**config.mk**
```make
export PLATFORM = asap7
export DESIGN_NAME = pipe_hazard_controller
export DESIGN_NICKNAME = d
export VERILOG_FILES = /design/src/rtl/pipe_hazard_controller.sv
export SDC_FILE = /design/constraint.sdc
export NUM_CORES = 1
export LEC_CHECK = 0
export BUFFER_PORTS_ARGS = -buffer_cell BUFx3_ASAP7_75t_R
export CORE_MARGIN = 1.2
export CORE_UTILIZATION = 55
export CORNER = TC
export CTS_CLUSTER_SIZE = 8
export DETAILED_ROUTE_END_ITERATION = 16
export PLACE_DENSITY = 0.87
export SYNTH_ARGS = -nofsm -noshare
export SYNTH_HDL_FRONTEND = slang
export SYNTH_SLANG_ARGS = --single-unit
export TNS_END_PERCENT = 20
```
**constraint.sdc**
```tcl
# times in ps, capacitances in fF
create_clock -name CLK -period 445 [get_ports CLK]
set_input_delay 89 -clock CLK [delete_from_list [all_inputs] [get_ports CLK]]
set_output_delay 89 -clock CLK [all_outputs]
set_load 5 [all_outputs]
```
**src/rtl/pipe_hazard_controller.sv**
```systemverilog
// Stall/flush sequencer for the five-stage pipeline. Decides each cycle between
// freeze, branch flush, RAW-hazard bubble or run. It also keeps a saturating
// stall-cycle counter and a sticky watchdog for hung multi-cycle stages.
module pipe_hazard_controller #(
   parameter int unsigned CNT_W     = 16,
   parameter int unsigned MAX_STALL = 255,
   parameter bit          WB_BYPASS = 1'b1
) (
   input  logic             CLK,
   input  logic             RST,
   input  logic             ex_valid_i,
   input  logic             ex_ready_i,
   input  logic             mem_valid_i,
   input  logic             mem_ready_i,
   input  logic             branch_taken_i,
   input  logic [4:0]       a1_id_i,
   input  logic [4:0]       a2_id_i,
   input  logic             use_a1_i,
   input  logic             use_a2_i,
   input  logic [4:0]       a3_ex_i,
   input  logic [4:0]       a3_mem_i,
   input  logic [4:0]       a3_wb_i,
   input  logic             we_ex_i,
   input  logic             we_mem_i,
   input  logic             we_wb_i,
   output logic             pc_en_o,
   output logic             if_id_en_o,
   output logic             id_ex_en_o,
   output logic             ex_mem_en_o,
   output logic             mem_wb_en_o,
   output logic             if_id_flush_o,
   output logic             id_ex_flush_o,
   output logic [2:0]       state_o,
   output logic [CNT_W-1:0] stall_cycles_o,
   output logic             timeout_o
);

   typedef enum logic [2:0] {
      StRun     = 3'd0,
      StExWait  = 3'd1,
      StMemWait = 3'd2,
      StHazard  = 3'd3,
      StFlush   = 3'd4
   } state_e;

   localparam logic [CNT_W-1:0] MaxStall = CNT_W'(MAX_STALL);

   state_e           state_q, state_d;
   logic [CNT_W-1:0] freeze_cnt_q, freeze_cnt_d;
   logic [CNT_W-1:0] stall_cnt_q, stall_cnt_d;
   logic             timeout_q, timeout_d;

   logic mem_frz, ex_frz, freeze;
   logic wb_chk;
   logic a1_hit, a2_hit, hazard;

   assign mem_frz = mem_valid_i & ~mem_ready_i;
   assign ex_frz  = ex_valid_i & ~ex_ready_i;
   assign freeze  = mem_frz | ex_frz;

   // WB writer only matters when the register file cannot write-before-read.
   assign wb_chk = we_wb_i & ~WB_BYPASS;

   assign a1_hit = (we_ex_i & (a1_id_i == a3_ex_i)) | (we_mem_i & (a1_id_i == a3_mem_i)) |
                   (wb_chk & (a1_id_i == a3_wb_i));
   assign a2_hit = (we_ex_i & (a2_id_i == a3_ex_i)) | (we_mem_i & (a2_id_i == a3_mem_i)) |
                   (wb_chk & (a2_id_i == a3_wb_i));
   assign hazard = (use_a1_i & a1_hit) | (use_a2_i & a2_hit);

   // Priority decision: freeze > branch > hazard > run; outputs forced low in reset.
   always_comb begin
      pc_en_o       = 1'b1;
      if_id_en_o    = 1'b1;
      id_ex_en_o    = 1'b1;
      ex_mem_en_o   = 1'b1;
      mem_wb_en_o   = 1'b1;
      if_id_flush_o = 1'b0;
      id_ex_flush_o = 1'b0;
      state_d       = StRun;
      if (freeze) begin
         pc_en_o     = 1'b0;
         if_id_en_o  = 1'b0;
         id_ex_en_o  = 1'b0;
         ex_mem_en_o = 1'b0;
         mem_wb_en_o = 1'b0;
         state_d     = mem_frz ? StMemWait : StExWait;
      end else if (branch_taken_i && (state_q != StFlush)) begin
         // In FLUSH the EX stage holds a bubble, so a branch there is stale.
         if_id_flush_o = 1'b1;
         id_ex_flush_o = 1'b1;
         state_d       = StFlush;
      end else if (hazard) begin
         pc_en_o       = 1'b0;
         if_id_en_o    = 1'b0;
         id_ex_flush_o = 1'b1;
         state_d       = StHazard;
      end
      if (RST) begin
         pc_en_o       = 1'b0;
         if_id_en_o    = 1'b0;
         id_ex_en_o    = 1'b0;
         ex_mem_en_o   = 1'b0;
         mem_wb_en_o   = 1'b0;
         if_id_flush_o = 1'b0;
         id_ex_flush_o = 1'b0;
      end
   end

   // Freeze run length, watchdog and saturating stall counter next-state.
   always_comb begin
      freeze_cnt_d = '0;
      if (freeze) begin
         freeze_cnt_d = (freeze_cnt_q == '1) ? freeze_cnt_q : freeze_cnt_q + 1'b1;
      end
      timeout_d   = timeout_q | (freeze & (freeze_cnt_d >= MaxStall));
      stall_cnt_d = stall_cnt_q;
      if (!pc_en_o && (stall_cnt_q != '1)) begin
         stall_cnt_d = stall_cnt_q + 1'b1;
      end
   end

   // State and counter registers.
   always_ff @(posedge CLK or posedge RST) begin
      if (RST) begin
         state_q      <= StRun;
         freeze_cnt_q <= '0;
         stall_cnt_q  <= '0;
         timeout_q    <= 1'b0;
      end else begin
         state_q      <= state_d;
         freeze_cnt_q <= freeze_cnt_d;
         stall_cnt_q  <= stall_cnt_d;
         timeout_q    <= timeout_d;
      end
   end

   assign state_o        = state_q;
   assign stall_cycles_o = stall_cnt_q;
   assign timeout_o      = timeout_q;

endmodule

```
**asap7_excerpts/config.mk**
```make
# Some lines of asap7/config.mk
# A value set with ?= is a default, which the design's own settings replace.
export DONT_USE_CELLS          = *x1p*_ASAP7* *xp*_ASAP7*
export DONT_USE_CELLS          += SDF* ICG*
export MIN_ROUTING_LAYER       ?= M2
export MIN_CLK_ROUTING_LAYER   ?= M4
export MAX_ROUTING_LAYER       ?= M7
```
**asap7_excerpts/tech.lef**
```lef
# Some lines of asap7/lef/asap7_tech_1x_201209.lef
LAYER M2
  TYPE ROUTING ;
  DIRECTION HORIZONTAL ;
  WIDTH 0.018 ;
  PITCH 0.045 0.036 ;
END M2
LAYER M3
  TYPE ROUTING ;
  DIRECTION VERTICAL ;
  PITCH 0.036 ;
  WIDTH 0.018 ;
END M3
LAYER M4
  TYPE ROUTING ;
  DIRECTION HORIZONTAL ;
  PITCH 0.048 ;
  WIDTH 0.024 ;
END M4
LAYER M5
  TYPE ROUTING ;
  DIRECTION VERTICAL ;
  PITCH 0.048 ;
  WIDTH 0.024 ;
END M5
LAYER M6
  TYPE ROUTING ;
  DIRECTION HORIZONTAL ;
  PITCH 0.064 ;
  WIDTH 0.032 ;
END M6
LAYER M7
  TYPE ROUTING ;
  DIRECTION VERTICAL ;
  PITCH 0.064 ;
  WIDTH 0.032 ;
  TYPE ROUTING ;
  DIRECTION VERTICAL ;
END M7
# Some lines of asap7/lef/asap7sc7p5t_28_R_1x_220121a.lef
SITE asap7sc7p5t
  CLASS CORE ;
  SIZE 0.054 BY 0.270 ;
END asap7sc7p5t
```
**asap7_excerpts/setRC.tcl**
```tcl
# Some lines of asap7/setRC.tcl
# kohm/um and fF/um, for estimates until the routed wires are extracted.
set_layer_rc -layer M2 -resistance 4.62311E-02 -capacitance 1.84542E-01
set_layer_rc -layer M3 -resistance 3.63251E-02 -capacitance 1.53955E-01
set_layer_rc -layer M4 -resistance 2.03083E-02 -capacitance 1.89434E-01
set_layer_rc -layer M5 -resistance 1.93005E-02 -capacitance 1.71593E-01
set_layer_rc -layer M6 -resistance 1.18619E-02 -capacitance 1.76146E-01
set_layer_rc -layer M7 -resistance 1.25311E-02 -capacitance 1.47030E-01
set_wire_rc -signal -resistance 3.23151E-02 -capacitance 1.73323E-01
set_wire_rc -clock -resistance 5.13971E-02 -capacitance 1.44549E-01
```
**asap7_excerpts/cells.lib**
```liberty
/* An excerpt, not the whole library; the values are those that the flow read. Cells: for some kinds
   of gate, the type with the most total area after synthesis of run 1. Some cells of the worst
   setup path after layout of run 1 are included. Some of that path's arcs have their delay table,
   with only the index points near the path's slews and loads. Of an arc's conditions, only those
   that set its delay on the path are kept. All files have the units and conditions of the first.
   Other cells, attributes and tables are omitted. */
/* asap7/lib/NLDM/asap7sc7p5t_AO_RVT_TT_nldm_211120.lib.gz */
library (asap7sc7p5t_AO_RVT_TT_nldm_211120) {
  delay_model : table_lookup;
  capacitive_load_unit (1,ff);
  leakage_power_unit : "1pW";
  time_unit : "1ps";
  voltage_unit : "1V";
  nom_temperature : 25;
  nom_voltage : 0.7;
  operating_conditions (PVT_0P7V_25C) {
    process : 1;
    temperature : 25;
    voltage : 0.7;
  }
  lu_table_template (delay_template_7x7_x1) {
    variable_1 : input_net_transition;
    variable_2 : total_output_net_capacitance;
  }
  cell (AO32x1_ASAP7_75t_R) {
    area : 0.11664;
    pin (Y) {
      direction : output;
      function : "(A1 * A2 * A3) + (B1 * B2)";
      timing () {
        related_pin : "A2";
        timing_sense : positive_unate;
        timing_type : combinational;
        when : "(A1 * A3 * B1 * !B2)";
        cell_fall (delay_template_7x7_x1) {
          index_1 ("10, 20");
          index_2 ("0.72, 1.44");
          values ( \
            "29.265, 32.6726", \
            "31.847, 35.2684" \
          );
        }
      }
    }
    pin (A1) {
      direction : input;
      capacitance : 0.502399;
      rise_capacitance : 0.498511;
      fall_capacitance : 0.502399;
    }
    pin (A2) {
      direction : input;
      capacitance : 0.416872;
      rise_capacitance : 0.416872;
      fall_capacitance : 0.413182;
    }
    pin (A3) {
      direction : input;
      capacitance : 0.465327;
      rise_capacitance : 0.465327;
      fall_capacitance : 0.461051;
    }
    pin (B1) {
      direction : input;
      capacitance : 0.443051;
      rise_capacitance : 0.443051;
      fall_capacitance : 0.443037;
    }
    pin (B2) {
      direction : input;
      capacitance : 0.401133;
      rise_capacitance : 0.401133;
      fall_capacitance : 0.395474;
    }
  }
}
/* asap7/lib/NLDM/asap7sc7p5t_OA_RVT_TT_nldm_211120.lib.gz */
library (asap7sc7p5t_OA_RVT_TT_nldm_211120) {
  cell (OA21x2_ASAP7_75t_R) {
    area : 0.10206;
    leakage_power () {
      value : 177.822;
    }
    pin (Y) {
      direction : output;
      function : "(A1 * B) + (A2 * B)";
    }
    pin (A1) {
      direction : input;
      capacitance : 0.554684;
      rise_capacitance : 0.547145;
      fall_capacitance : 0.554684;
    }
    pin (A2) {
      direction : input;
      capacitance : 0.584891;
      rise_capacitance : 0.583924;
      fall_capacitance : 0.584891;
    }
    pin (B) {
      direction : input;
      capacitance : 0.572654;
      rise_capacitance : 0.572654;
      fall_capacitance : 0.565111;
    }
  }
}
/* asap7/lib/NLDM/asap7sc7p5t_SEQ_RVT_TT_nldm_220123.lib */
library (asap7sc7p5t_SEQ_RVT_TT_nldm_220123) {
  cell (DFFASRHQNx1_ASAP7_75t_R) {
    area : 0.37908;
    leakage_power () {
      value : 288.555;
    }
    pin (QN) {
      direction : output;
      function : "IQN";
    }
    pin (CLK) {
      direction : input;
      capacitance : 0.462899;
      rise_capacitance : 0.462899;
      fall_capacitance : 0.461096;
    }
    pin (D) {
      direction : input;
      capacitance : 0.561679;
      rise_capacitance : 0.561679;
      fall_capacitance : 0.558755;
    }
    pin (RESETN) {
      direction : input;
      capacitance : 0.73979;
      rise_capacitance : 0.73979;
      fall_capacitance : 0.737324;
    }
    pin (SETN) {
      direction : input;
      capacitance : 1.07945;
      rise_capacitance : 1.07724;
      fall_capacitance : 1.07945;
    }
    ff (IQN,IQNN) {
      clear : "!SETN";
      clocked_on : "CLK";
      next_state : "!D";
      preset : "!RESETN";
    }
  }
}
/* asap7/lib/NLDM/asap7sc7p5t_SIMPLE_RVT_TT_nldm_211120.lib.gz */
library (asap7sc7p5t_SIMPLE_RVT_TT_nldm_211120) {
  lu_table_template (delay_template_7x7_x1) {
    variable_1 : input_net_transition;
    variable_2 : total_output_net_capacitance;
  }
  cell (AND2x2_ASAP7_75t_R) {
    area : 0.08748;
    pin (Y) {
      direction : output;
      function : "(A * B)";
      timing () {
        related_pin : "A";
        timing_sense : positive_unate;
        timing_type : combinational;
        cell_fall (delay_template_7x7_x1) {
          index_1 ("5, 10, 20");
          index_2 ("1.44, 2.88");
          values ( \
            "19.9919, 23.1239", \
            "21.725, 24.9537", \
            "25.4196, 28.5315" \
          );
        }
      }
    }
    pin (A) {
      direction : input;
      capacitance : 0.483326;
      rise_capacitance : 0.483326;
      fall_capacitance : 0.470103;
    }
    pin (B) {
      direction : input;
      capacitance : 0.526322;
      rise_capacitance : 0.526025;
      fall_capacitance : 0.526322;
    }
  }
  cell (OR3x1_ASAP7_75t_R) {
    area : 0.08748;
    pin (Y) {
      direction : output;
      function : "(A) + (B) + (C)";
      timing () {
        related_pin : "A";
        timing_sense : positive_unate;
        timing_type : combinational;
        cell_fall (delay_template_7x7_x1) {
          index_1 ("20, 40");
          index_2 ("1.44, 2.88");
          values ( \
            "33.2429, 39.1567", \
            "38.7962, 44.7739" \
          );
        }
      }
    }
    pin (A) {
      direction : input;
      capacitance : 0.591509;
      rise_capacitance : 0.591509;
      fall_capacitance : 0.589412;
    }
    pin (B) {
      direction : input;
      capacitance : 0.553062;
      rise_capacitance : 0.541743;
      fall_capacitance : 0.553062;
    }
    pin (C) {
      direction : input;
      capacitance : 0.553348;
      rise_capacitance : 0.540973;
      fall_capacitance : 0.553348;
    }
  }
  cell (XNOR2x2_ASAP7_75t_R) {
    area : 0.16038;
    leakage_power () {
      value : 236.537;
    }
    pin (Y) {
      direction : output;
      function : "(A * B) + (!A * !B)";
    }
    pin (A) {
      direction : input;
      capacitance : 0.972655;
      rise_capacitance : 0.968393;
      fall_capacitance : 0.972655;
    }
    pin (B) {
      direction : input;
      capacitance : 0.940348;
      rise_capacitance : 0.940348;
      fall_capacitance : 0.83577;
    }
  }
  cell (XOR2x2_ASAP7_75t_R) {
    area : 0.16038;
    pin (Y) {
      direction : output;
      function : "(A * !B) + (!A * B)";
      timing () {
        related_pin : "B";
        timing_sense : positive_unate;
        timing_type : combinational;
        when : "!A";
        cell_fall (delay_template_7x7_x1) {
          index_1 ("5, 10, 20");
          index_2 ("1.44, 2.88");
          values ( \
            "26.3163, 29.9413", \
            "27.651, 31.2675", \
            "30.3008, 33.9203" \
          );
        }
      }
    }
    pin (A) {
      direction : input;
      capacitance : 0.920837;
      rise_capacitance : 0.839147;
      fall_capacitance : 0.920837;
    }
    pin (B) {
      direction : input;
      capacitance : 0.972031;
      rise_capacitance : 0.972031;
      fall_capacitance : 0.964337;
    }
  }
}
```
; Cells and area after synthesis of run 1, for the excerpt's cell types
[synth_cells_by_type]
columns = cell, count, area_um2
row1 = DFFASRHQNx1, 36, 13.647
row2 = XNOR2x2, 24, 3.849
row3 = XOR2x2, 12, 1.925
row4 = OA21x2, 17, 1.735
row5 = OR3x1, 15, 1.312
row6 = AND2x2, 7, 0.612
row7 = AO32x1, 1, 0.117
row8 = types not in the excerpt (24), 144, 12.845
row9 = all cells, 256, 36.042

; Worst setup path after layout of run 1, arc by arc
; Loads are pin plus wire capacitance. Wire resistance can move a delay away from a plain table lookup.
[layout_path_start]
path_kind = input -> output
port_arrival_ps = 89.0
[layout_arcs]
columns = cell, pins, edge_in_out, input_wire_delay_ps, input_slew_ps, fanout, output_load_fF, arc_delay_ps
row1 = BUFx3, A to Y, fall to fall, 0.0, 0.1, 2, 2.06, 15.9
row2 = XOR2x2, B to Y, fall to fall, 0.1, 9.5, 1, 0.68, 25.6
row3 = OR4x1, D to Y, fall to fall, 0.1, 9.2, 2, 2.29, 45.3
row4 = OR3x1, A to Y, fall to fall, 0.3, 25.8, 3, 1.74, 36.0
row5 = AO32x1, A2 to Y, fall to fall, 0.1, 19.3, 2, 1.28, 34.3
row6 = AND2x2, A to Y, fall to fall, 0.1, 15.6, 2, 1.58, 24.1
row7 = BUFx3, A to Y, fall to fall, 0.2, 11.2, 1, 5.45, 23.8
[layout_path_end]
arrival_time_ps = 296.0
required_time_ps = 356.0
slack_ps = 60.0

==> flow_metrics.tcl, run 1 <==
set metrics [dict create \
    outcome "complete, no violations" \
    power_density_nw_per_um2 7020 \
    synth_area_leaders "DFFASRHQNx1, XNOR2x2, XOR2x2" \
    synth_cells 256 \
    cp.arrival_ps 296 \
    cts_setup_buffers 0 \
    finalHoldViolations 0 \
    hp-class "input pin to flop" \
    slowest_delay_ps 45 \
    setup_slack_ps 60.0 \
    rrSetupSlack_ps 92 \
    setup_viol 0 \
    tns_ps 0 \
    clk_latency_ps 53 \
    gp_congestion 0.557 \
    clock-sinks 36 \
    diodes 0 \
    endpoint_kind "output pin" \
    maxSlewHeadroom 0.589 \
    critPathTopFamily "simple AND/OR/NAND/NOR gates" \
    path_buf_inv 2 \
    cts_buffer_depth 2 \
    mostFrequentLayoutCell "BUFx3" \
    crit_chain "BUFx3, XOR2x2, OR4x1, OR3x1, AO32x1, AND2x2, BUFx3" \
    cts-resized-gates 0 \
    place_ws_ps 60.8 \
    rsz0062_at_grt "no" \
    synth-seq-area-share 0.379 \
    start_kind "input pin" \
    rows 29 \
    synth_cell_types 31 \
    htree_levels 2 \
    top_usage_layer "M2" \
    crit_cells 7 \
    grt_pass1_wl_um 1120 \
    num_vias 2652 \
    die-area_sq_um 110 \
    timing.critical_path.mode_cell "BUFx3" \
    layout.nets 385 \
    ys_async_sr_fraction 1.00 \
    groute.layer.m2.usage 0.169 \
    crit_path_max_fanout 3 \
    dp_cells 399 \
    wl_m4_um 99 \
    grt_pass1_vias 2470 \
    io_pins 64 \
    netlist_area_sq_um 36.0 \
    fin_skew_ps 4.83 \
    wirelength_um 679 \
    cts-root-buf "BUFx2" \
    wl_per_cell_um 1.67 \
    period_minus_slack_ps 385 \
    min_period_over_period 0.865 \
    hpwl_um 554 \
    crit_type "input pin to output pin" \
    use_m3 0.147 \
    post_drt_via_cell_ratio 6.53 \
    area_growth_pct 22.9 \
    ys_seq_elements 36 \
    post-synth-top-area-cell "DFFASRHQNx1" \
    m4_usage 0.0424 \
    grt_max_degree 22 \
    ir_worst_vdd_v 0.00269 \
    layoutNonFillerInstCount 406 \
    drc 0 \
    p_leak_nw 33.9 \
    r2r_start "freeze_cnt_q[1]" \
    cts_hold_buf 0 \
    reg2reg_depth 6 \
    drtPass1Iterations 3 \
    critPathSlowestCell "OR4x1" \
    wl_m2_um 237 \
    final_cell_mix "BUFx3, DFFASRHQNx1, TIEHIx1, INVx1, XNOR2x2" \
    die_h_um 10.5 \
    synth_top_area_frac 0.379 \
    grt.overflow.total 0 \
    endpoint "if_id_en_o" \
    wl_m3_um 320 \
    drive_gt1_frac 0.420 \
    post_synth.cell_area_avg_sq_um 0.141 \
    grt_usage 0.0777 \
    path_clk_slew_ps 32 \
    io_buffers 57 \
    yosysWarnings 1 \
    worst_pin_slew_ps 131 \
    drv_cap 0 \
    numCtsBuffers 5 \
    fmax_ghz 2.60 \
    cts_tree "built" \
    startpoint "a1_id_i[1]" \
    core-area_sq_um 63.0 \
    cp.required_ps 356 \
    die_w_um 10.5 \
    ant_nets 0 \
    drtIter0Drc 43 \
    start_util 0.572 \
    final-max-slew-violation-count 0 \
    synthFlopType "DFFASRHQNx1" \
    r2r_end "timeout_o" \
]
## cells by family after synthesis
group                  after synthesis  synth area share
AND/OR/NAND/NOR                     79             0.209
XOR/XNOR                            36             0.160
buffers and inverters               45            0.0672
other                                1           0.00121
AO/OA/AOI/OAI                       59             0.184
flip-flops                          36             0.379
## worst min path at each step
stage                     slack, ps                 to               from  cells after the start
after global placement           62   freeze_cnt_q[15]   freeze_cnt_q[15]                      1
after floorplan                  60  stall_cycles_o[7]  stall_cycles_o[7]                      1
final                            58         state_o[2]         ex_valid_i                      3
after global routing             56         state_o[2]         ex_valid_i                      3
after detailed placement         63   freeze_cnt_q[15]   freeze_cnt_q[15]                      1
after CTS                        57         state_o[2]         ex_valid_i                      3
## flip-flops by register name, summed over array words and instances, names as in the netlist
register and cells:
freeze_cnt_q 16, stall_cycles_o 16, state_o 3, timeout_o 1
## Yosys cell counts (all sizes together), types with 4 or more instances
cell	count
NOR2	8
NAND2	6
OR5	9
AND4	4
AND3	8
AND2	7
AOI22	4
XNOR2	24
OA211	6
OR2	8
DFFASRHQN	36
OR4	13
OAI21	8
OA21	17
INV	35
AOI21	8
BUF	10
OR3	15
AO21	11
XOR2	12
## worst register-to-register path, stage by stage, from the launching register on
cell	delay, ps
DFFASRHQNx1	83
OR4x2	64
OR2x2	44
OR3x1	50
XOR2x2	35
OA22x2	26
OR5x1	45
## through the flow
stage | hold WS [ps] | area (sq um) | power, mW | util
after floorplan | 59.5 | 37.6 | 0.217 | -
after global placement | 62.2 | 43.6 | 0.258 | 0.693
after detailed placement | 63.2 | 43.6 | 0.260 | 0.693
after CTS | 57.0 | 44.3 | 0.312 | 0.703
after global routing | 56.5 | 44.3 | 0.321 | 0.703
final | 57.8 | 44.3 | 0.311 | 0.703
## area by class of cell
cell class / instances / area, sq um
clock buffers: 7 / 0.642
fillers: 338 / 18.7
inverters: 35 / 1.55
multi-input cells: 174 / 19.9
flip-flops and latches: 36 / 13.6
well taps: 58 / 1.69
tie cells: 36 / 1.57
repair buffers: 60 / 5.25
## per-layer routing
| metal | vias up | share of wire |
|---|---|---|
| M6 | 0 | 0 |
| M3 | 182 | 0.47 |
| M5 | 2 | 0.032 |
| M1 | 1028 | - |
| M2 | 1413 | 0.35 |
| M7 | - | 0 |
| M4 | 27 | 0.15 |
## power by group
group	internal [mW]	leakage [nW]	switching (mW)	total (mW)
Combinational	0.0670	27.4	0.0740	0.141
Clock	0.0230	0.716	0.0314	0.0544
Sequential	0.0941	5.75	0.0214	0.115
Note: power is estimated with default switching activity, not from simulation.
==> run 2: changes to the inputs <==
--- a/config.mk
+++ b/config.mk
@@ -11,6 +11,7 @@
 export CORNER = TC
 export CTS_CLUSTER_SIZE = 8
 export DETAILED_ROUTE_END_ITERATION = 16
+export MAX_ROUTING_LAYER = M5
 export PLACE_DENSITY = 0.87
 export SYNTH_ARGS = -nofsm -noshare
 export SYNTH_HDL_FRONTEND = slang
==> run 2 against run 1 <==
  * Cell count increased by 0.25%
  * Critical path depth did not move
  * Final area up 0.33%
  * Combinational power about the same
  * Maximum frequency is 0.51% lower
  * Register-to-register slack got worse by 3 ps
  * Core utilization grew 0.23 points
  * Total power increased by 1.7%
  * Sequential power about the same
  * Largest power group unchanged
==> flow_metrics.tcl, run 2 (same netlist as run 1, synthesis figures left out) <==
set metrics [dict create \
    outcome "complete, no violations" \
    cts_setup_buffers 0 \
    hp-class "input pin to flop" \
    layoutNonFillerInstCount 407 \
    drc 0 \
    diodes 0 \
    clk_latency_ps 53 \
    final-max-slew-violation-count 0 \
    p_sw_mw 0.128 \
    grt.overflow.total 0 \
    path_clk_slew_ps 32 \
    worst_pin_slew_ps 133 \
    mostFrequentLayoutCell "BUFx3" \
    layout.nets 385 \
    drive_gt1_frac 0.421 \
    period_minus_slack_ps 387 \
    grt_pass1_wl_um 1140 \
    drv_cap 0 \
    cts_buffer_depth 2 \
    htree_levels 2 \
    ir_worst_vdd_v 0.00274 \
    setup_viol 0 \
    p_seq_frac 0.366 \
    cts-root-buf "BUFx2" \
    numCtsBuffers 5 \
    start_util 0.572 \
    finalHoldViolations 0 \
    io_buffers 57 \
    hpwl_um 563 \
    grt_usage 0.102 \
    wl_m4_um 85 \
    internal-power_mw 0.188 \
    cts_tree "built" \
    io_pins 64 \
    fmax_ghz 2.58 \
    whs_ps 57.2 \
    drtIter0Drc 35 \
    final_cell_mix "BUFx3, DFFASRHQNx1, TIEHIx1, INVx1, XNOR2x2" \
    rows 29 \
    wl_per_cell_um 1.70 \
    post_drt_via_cell_ratio 6.55 \
    die_h_um 10.5 \
    cts-resized-gates 0 \
    fin_util 0.705 \
    clkPwrFrac 0.187 \
    start_kind "input pin" \
    gp_congestion 0.602 \
    num_vias 2666 \
    cp.arrival_ps 298 \
    ant_nets 0 \
    cp.required_ps 356 \
    drtPass1Iterations 2 \
    wl_m2_um 245 \
    power_frac_comb 0.446 \
    crit_path_max_fanout 3 \
    p_leak_nw 34.1 \
    rsz0062_at_grt "no" \
    grt_pass1_vias 2517 \
    grt_max_degree 22 \
    die_w_um 10.5 \
    wl_m3_um 341 \
    swShare 0.404 \
    tns_ps 0 \
    wirelength_um 690 \
    core-area_sq_um 63.0 \
    maxSlewHeadroom 0.583 \
    clock-sinks 36 \
    power_density_nw_per_um2 7120 \
    cts_hold_buf 0 \
    dp_cells 399 \
    fin_skew_ps 5.29 \
    area_growth_pct 23.3 \
    crit_type "input pin to output pin" \
    die-area_sq_um 110 \
    min_period_over_period 0.870 \
    endpoint_kind "output pin" \
]
-- run 2: changes by cell type in the layout (fill, tap and decap cells not counted) --
| cell | delta |
|---|---|
| BUFx2 | -1 |
| BUFx10 | -1 |
| INVx3 | +1 |
| BUFx8 | +2 |
-- run 2: area by class of cell --
class / instances / area [sq um]
sequential: 36 / 13.6
clock inverter: 1 / 0.0729
tie: 36 / 1.57
multi-input combinational: 174 / 19.9
clock buffer: 7 / 0.714
timing repair buffer: 60 / 5.25
tap: 58 / 1.69
inverter: 35 / 1.55
fill: 350 / 18.6
-- run 2: critical path: stages --
cell	delay [ps]
BUFx3	16
XOR2x2	26
OR4x1	46
OR3x1	37
AO32x1	35
AND2x2	24
BUFx3	24
-- run 2: stage by stage --
stage / power, mW / instance area, sq um / worst slack [ps]
detailed placement: 0.260 / 43.6 / 60.1
global route: 0.326 / 44.4 / 53.2
finish: 0.316 / 44.4 / 58.1
CTS: 0.318 / 44.4 / 59.7
global placement: 0.258 / 43.6 / 62.1
floorplan: 0.217 / 37.6 / 41.8
-- run 2: power by group through the flow --
stage          logic (mW)  registers (mW)  clock network, mW
6_report            0.141           0.116             0.0593
5_1_grt             0.146           0.117             0.0627
3_3_place_gp        0.140           0.118                  0
4_1_cts             0.142           0.116             0.0602
3_5_place_dp        0.142           0.118                  0
2_1_floorplan       0.102           0.115                  0
-- run 2: routing by layer --
metal | vias to the layer above | part of all wire | GRT usage
M1 | 1029 | - | -
M2 | 1423 | 0.36 | 0.169
M3 | 189 | 0.49 | 0.159
M4 | 25 | 0.12 | 0.0369
M5 | 0 | 0.026 | 0.0182
M6 | 0 | 0 | -
M7 | - | 0 | -
-- run 2: final timing paths --
kind                                   startpoint           endpoint  slack [ps]  cells past startpoint
worst max register to register    freeze_cnt_q[0]          timeout_o          90                      6
worst min register to register  stall_cycles_o[7]  stall_cycles_o[7]          62                      1
min in group asynchronous                     RST   freeze_cnt_q[10]          63                      2
worst min-delay path                   ex_valid_i         state_o[2]          57                      3
worst max-delay path                   a1_id_i[1]         if_id_en_o          58                      7
max in group asynchronous                     RST  stall_cycles_o[2]         285                      3
==> run 3: changes to the inputs <==
--- a/config.mk
+++ b/config.mk
@@ -7,12 +7,12 @@
 export LEC_CHECK = 0
 export BUFFER_PORTS_ARGS = -buffer_cell BUFx3_ASAP7_75t_R
 export CORE_MARGIN = 1.2
-export CORE_UTILIZATION = 55
+export CORE_UTILIZATION = 59
 export CORNER = TC
 export CTS_CLUSTER_SIZE = 8
 export DETAILED_ROUTE_END_ITERATION = 16
 export MAX_ROUTING_LAYER = M5
-export PLACE_DENSITY = 0.87
+export PLACE_DENSITY = 0.92
 export SYNTH_ARGS = -nofsm -noshare
 export SYNTH_HDL_FRONTEND = slang
 export SYNTH_SLANG_ARGS = --single-unit
==> constraint.sdc (replaced) <==
# times in ps, capacitances in fF
create_clock -name CLK -period 470 [get_ports CLK]
set_input_delay 94 -clock CLK [delete_from_list [all_inputs] [get_ports CLK]]
set_output_delay 94 -clock CLK [all_outputs]
set_load 5 [all_outputs]
==> run 3 against run 2 <==
  * Sequential share of layout area increased by 0.16 points
  * Final area down 0.53%
  * Register-to-register slack improved by 25 ps
  * Clock power fell by 12%
  * Core utilization rose by 5.2 points
  * Hold slack better by 4.7 ps
  * Flip-flop and latch count unchanged
  * Die area decreased by 5.3%
  * Combinational power down 5%
  * Count of clock-buffer cells in the layout did not move
  * Via count grew 0.41%
  * Worst setup slack worse by 14 ps
  * Critical endpoint is now pc_en_o
  * Largest cell class unchanged
==> flow_metrics.tcl, run 3 (same netlist as run 1, synthesis figures left out) <==
set metrics [dict create \
    outcome "complete, no violations" \
    p_seq_frac 0.371 \
    min_from "ex_valid_i" \
    final_cell_mix "BUFx3, DFFASRHQNx1, TIEHIx1, INVx1, XNOR2x2" \
    p_leak_nw 33.7 \
    maxSlewHeadroom 0.537 \
    final_area_sq_um 44.2 \
    place_area_sq_um 43.5 \
    htree_levels 2 \
    fmax_ghz 2.35 \
    hp-class "input pin to flop" \
    mostFrequentLayoutCell "BUFx3" \
    numCtsBuffers 5 \
    layout.nets 384 \
    drive_gt1_frac 0.420 \
    tns_ps 0 \
    rsz0062_at_grt "no" \
    drtIter0Drc 22 \
    start_util 0.617 \
    cp.arrival_ps 332 \
    power_density_nw_per_um2 6680 \
    hold_end "state_o[2]" \
    r2r_start "freeze_cnt_q[0]" \
    io_buffers 57 \
    fill_cells 296 \
    start_kind "input pin" \
    cts-root-buf "BUFx2" \
    cts_buffer_depth 2 \
    clock-sinks 36 \
    ff_latch_area_sq_um 13.6 \
    cts-resized-gates 0 \
    grt_max_degree 21 \
    drc 0 \
    final-max-slew-violation-count 0 \
    rrSetupSlack_ps 115 \
    gp_congestion 0.587 \
    diodes 0 \
    grt.overflow.total 0 \
    worst_pin_slew_ps 148 \
    crit_chain "BUFx3, XOR2x2, OR4x1, OR3x1, AO32x1, AND2x2, BUFx3" \
    cts_tree "built" \
    wl_m4_um 89 \
    cts_hold_buf 0 \
    multi_input_area_sq_um 19.9 \
    path_buf_inv 2 \
    endpoint_kind "output pin" \
    swShare 0.412 \
    period_minus_slack_ps 426 \
    die-area_sq_um 104 \
    crit_path_max_fanout 7 \
    ir_worst_vdd_v 0.00203 \
    grt_pass1_vias 2526 \
    fin_skew_ps 5.48 \
    clk_latency_ps 53 \
    wl_per_cell_um 1.72 \
    ant_nets 0 \
    power_frac_comb 0.453 \
    timing.critical_path.mode_cell "BUFx3" \
    hpwl_um 562 \
    path_clk_slew_ps 35 \
    post_drt_via_cell_ratio 6.63 \
    critPathTopFamily "simple AND/OR/NAND/NOR gates" \
    crit_type "input pin to output pin" \
    wirelength_um 695 \
    min_period_over_period 0.907 \
    critPathSlowestCell "AO32x1" \
    io_pins 64 \
    die_w_um 10.2 \
    p_sw_mw 0.122 \
    wl_m3_um 341 \
    drtPass1Iterations 4 \
    cp.required_ps 376 \
    internal-power_mw 0.173 \
    area_growth_pct 22.6 \
    finalHoldViolations 0 \
    num_vias 2677 \
    rows 28 \
    wl_m2_um 238 \
    r2r_end "timeout_o" \
    drv_cap 0 \
    slowest_delay_ps 52 \
    reg2reg_depth 6 \
    die_h_um 10.2 \
    setup_viol 0 \
    cts_setup_buffers 0 \
    grt_pass1_wl_um 1120 \
    core-area_sq_um 58.4 \
    timing.hold.worst_path_depth 3 \
    grt_usage 0.111 \
    clkPwrFrac 0.176 \
]
## run 3: worst max path at each step
stage / startpoint / endpoint / slack, ps / cells after the start
after global placement: a1_id_i[1] / if_id_en_o / 48 / 7
after global routing: a1_id_i[1] / if_id_en_o / 41 / 7
after detailed placement: a1_id_i[1] / if_id_en_o / 46 / 7
after CTS: a1_id_i[1] / if_id_en_o / 46 / 7
final: a3_ex_i[1] / pc_en_o / 44 / 7
after floorplan: a1_id_i[1] / pc_en_o / 57 / 7
## run 3: layout make-up
cell class / count / area share
Sequential cell: 36 / 0.309
Tie cell: 36 / 0.0356
Multi-Input combinational cell: 174 / 0.451
Inverter: 35 / 0.0350
Clock buffer: 7 / 0.0139
Tap cell: 56 / 0.0370
Timing Repair Buffer: 59 / 0.117
Clock inverter: 1 / 0.00198
## run 3: worst reg2reg max path: stages, from the launching register on
cell,delay (ps)
DFFASRHQNx1,86
OR4x2,64
OR2x2,43
OR3x1,51
XOR2x2,36
OA22x2,26
OR5x1,45
## run 3: routing by layer
layer,track usage,share of wire
M2,0.172,0.34
M7,-,0
M5,0.0285,0.036
M3,0.170,0.49
M4,0.0458,0.13
M6,-,0
## run 3: power groups by stage
stage	registers [mW]	logic [mW]	clock network, mW
2_1_floorplan	0.109	0.0967	0
3_3_place_gp	0.112	0.133	0
3_5_place_dp	0.112	0.134	0
4_1_cts	0.110	0.134	0.0522
5_1_grt	0.111	0.139	0.0552
6_report	0.110	0.134	0.0520
## run 3: metrics by stage
stage	util	power, mW	std cells	worst slack (ps)	hold WS (ps)
5_1_grt	0.757	0.306	404	40.7	58.4
4_1_cts	0.757	0.296	404	45.6	60.3
6_report	0.757	0.295	404	43.8	61.8
3_3_place_gp	0.745	0.244	396	48.4	62.2
2_1_floorplan	-	0.206	291	56.8	59.5
3_5_place_dp	0.745	0.246	396	46.0	65.3
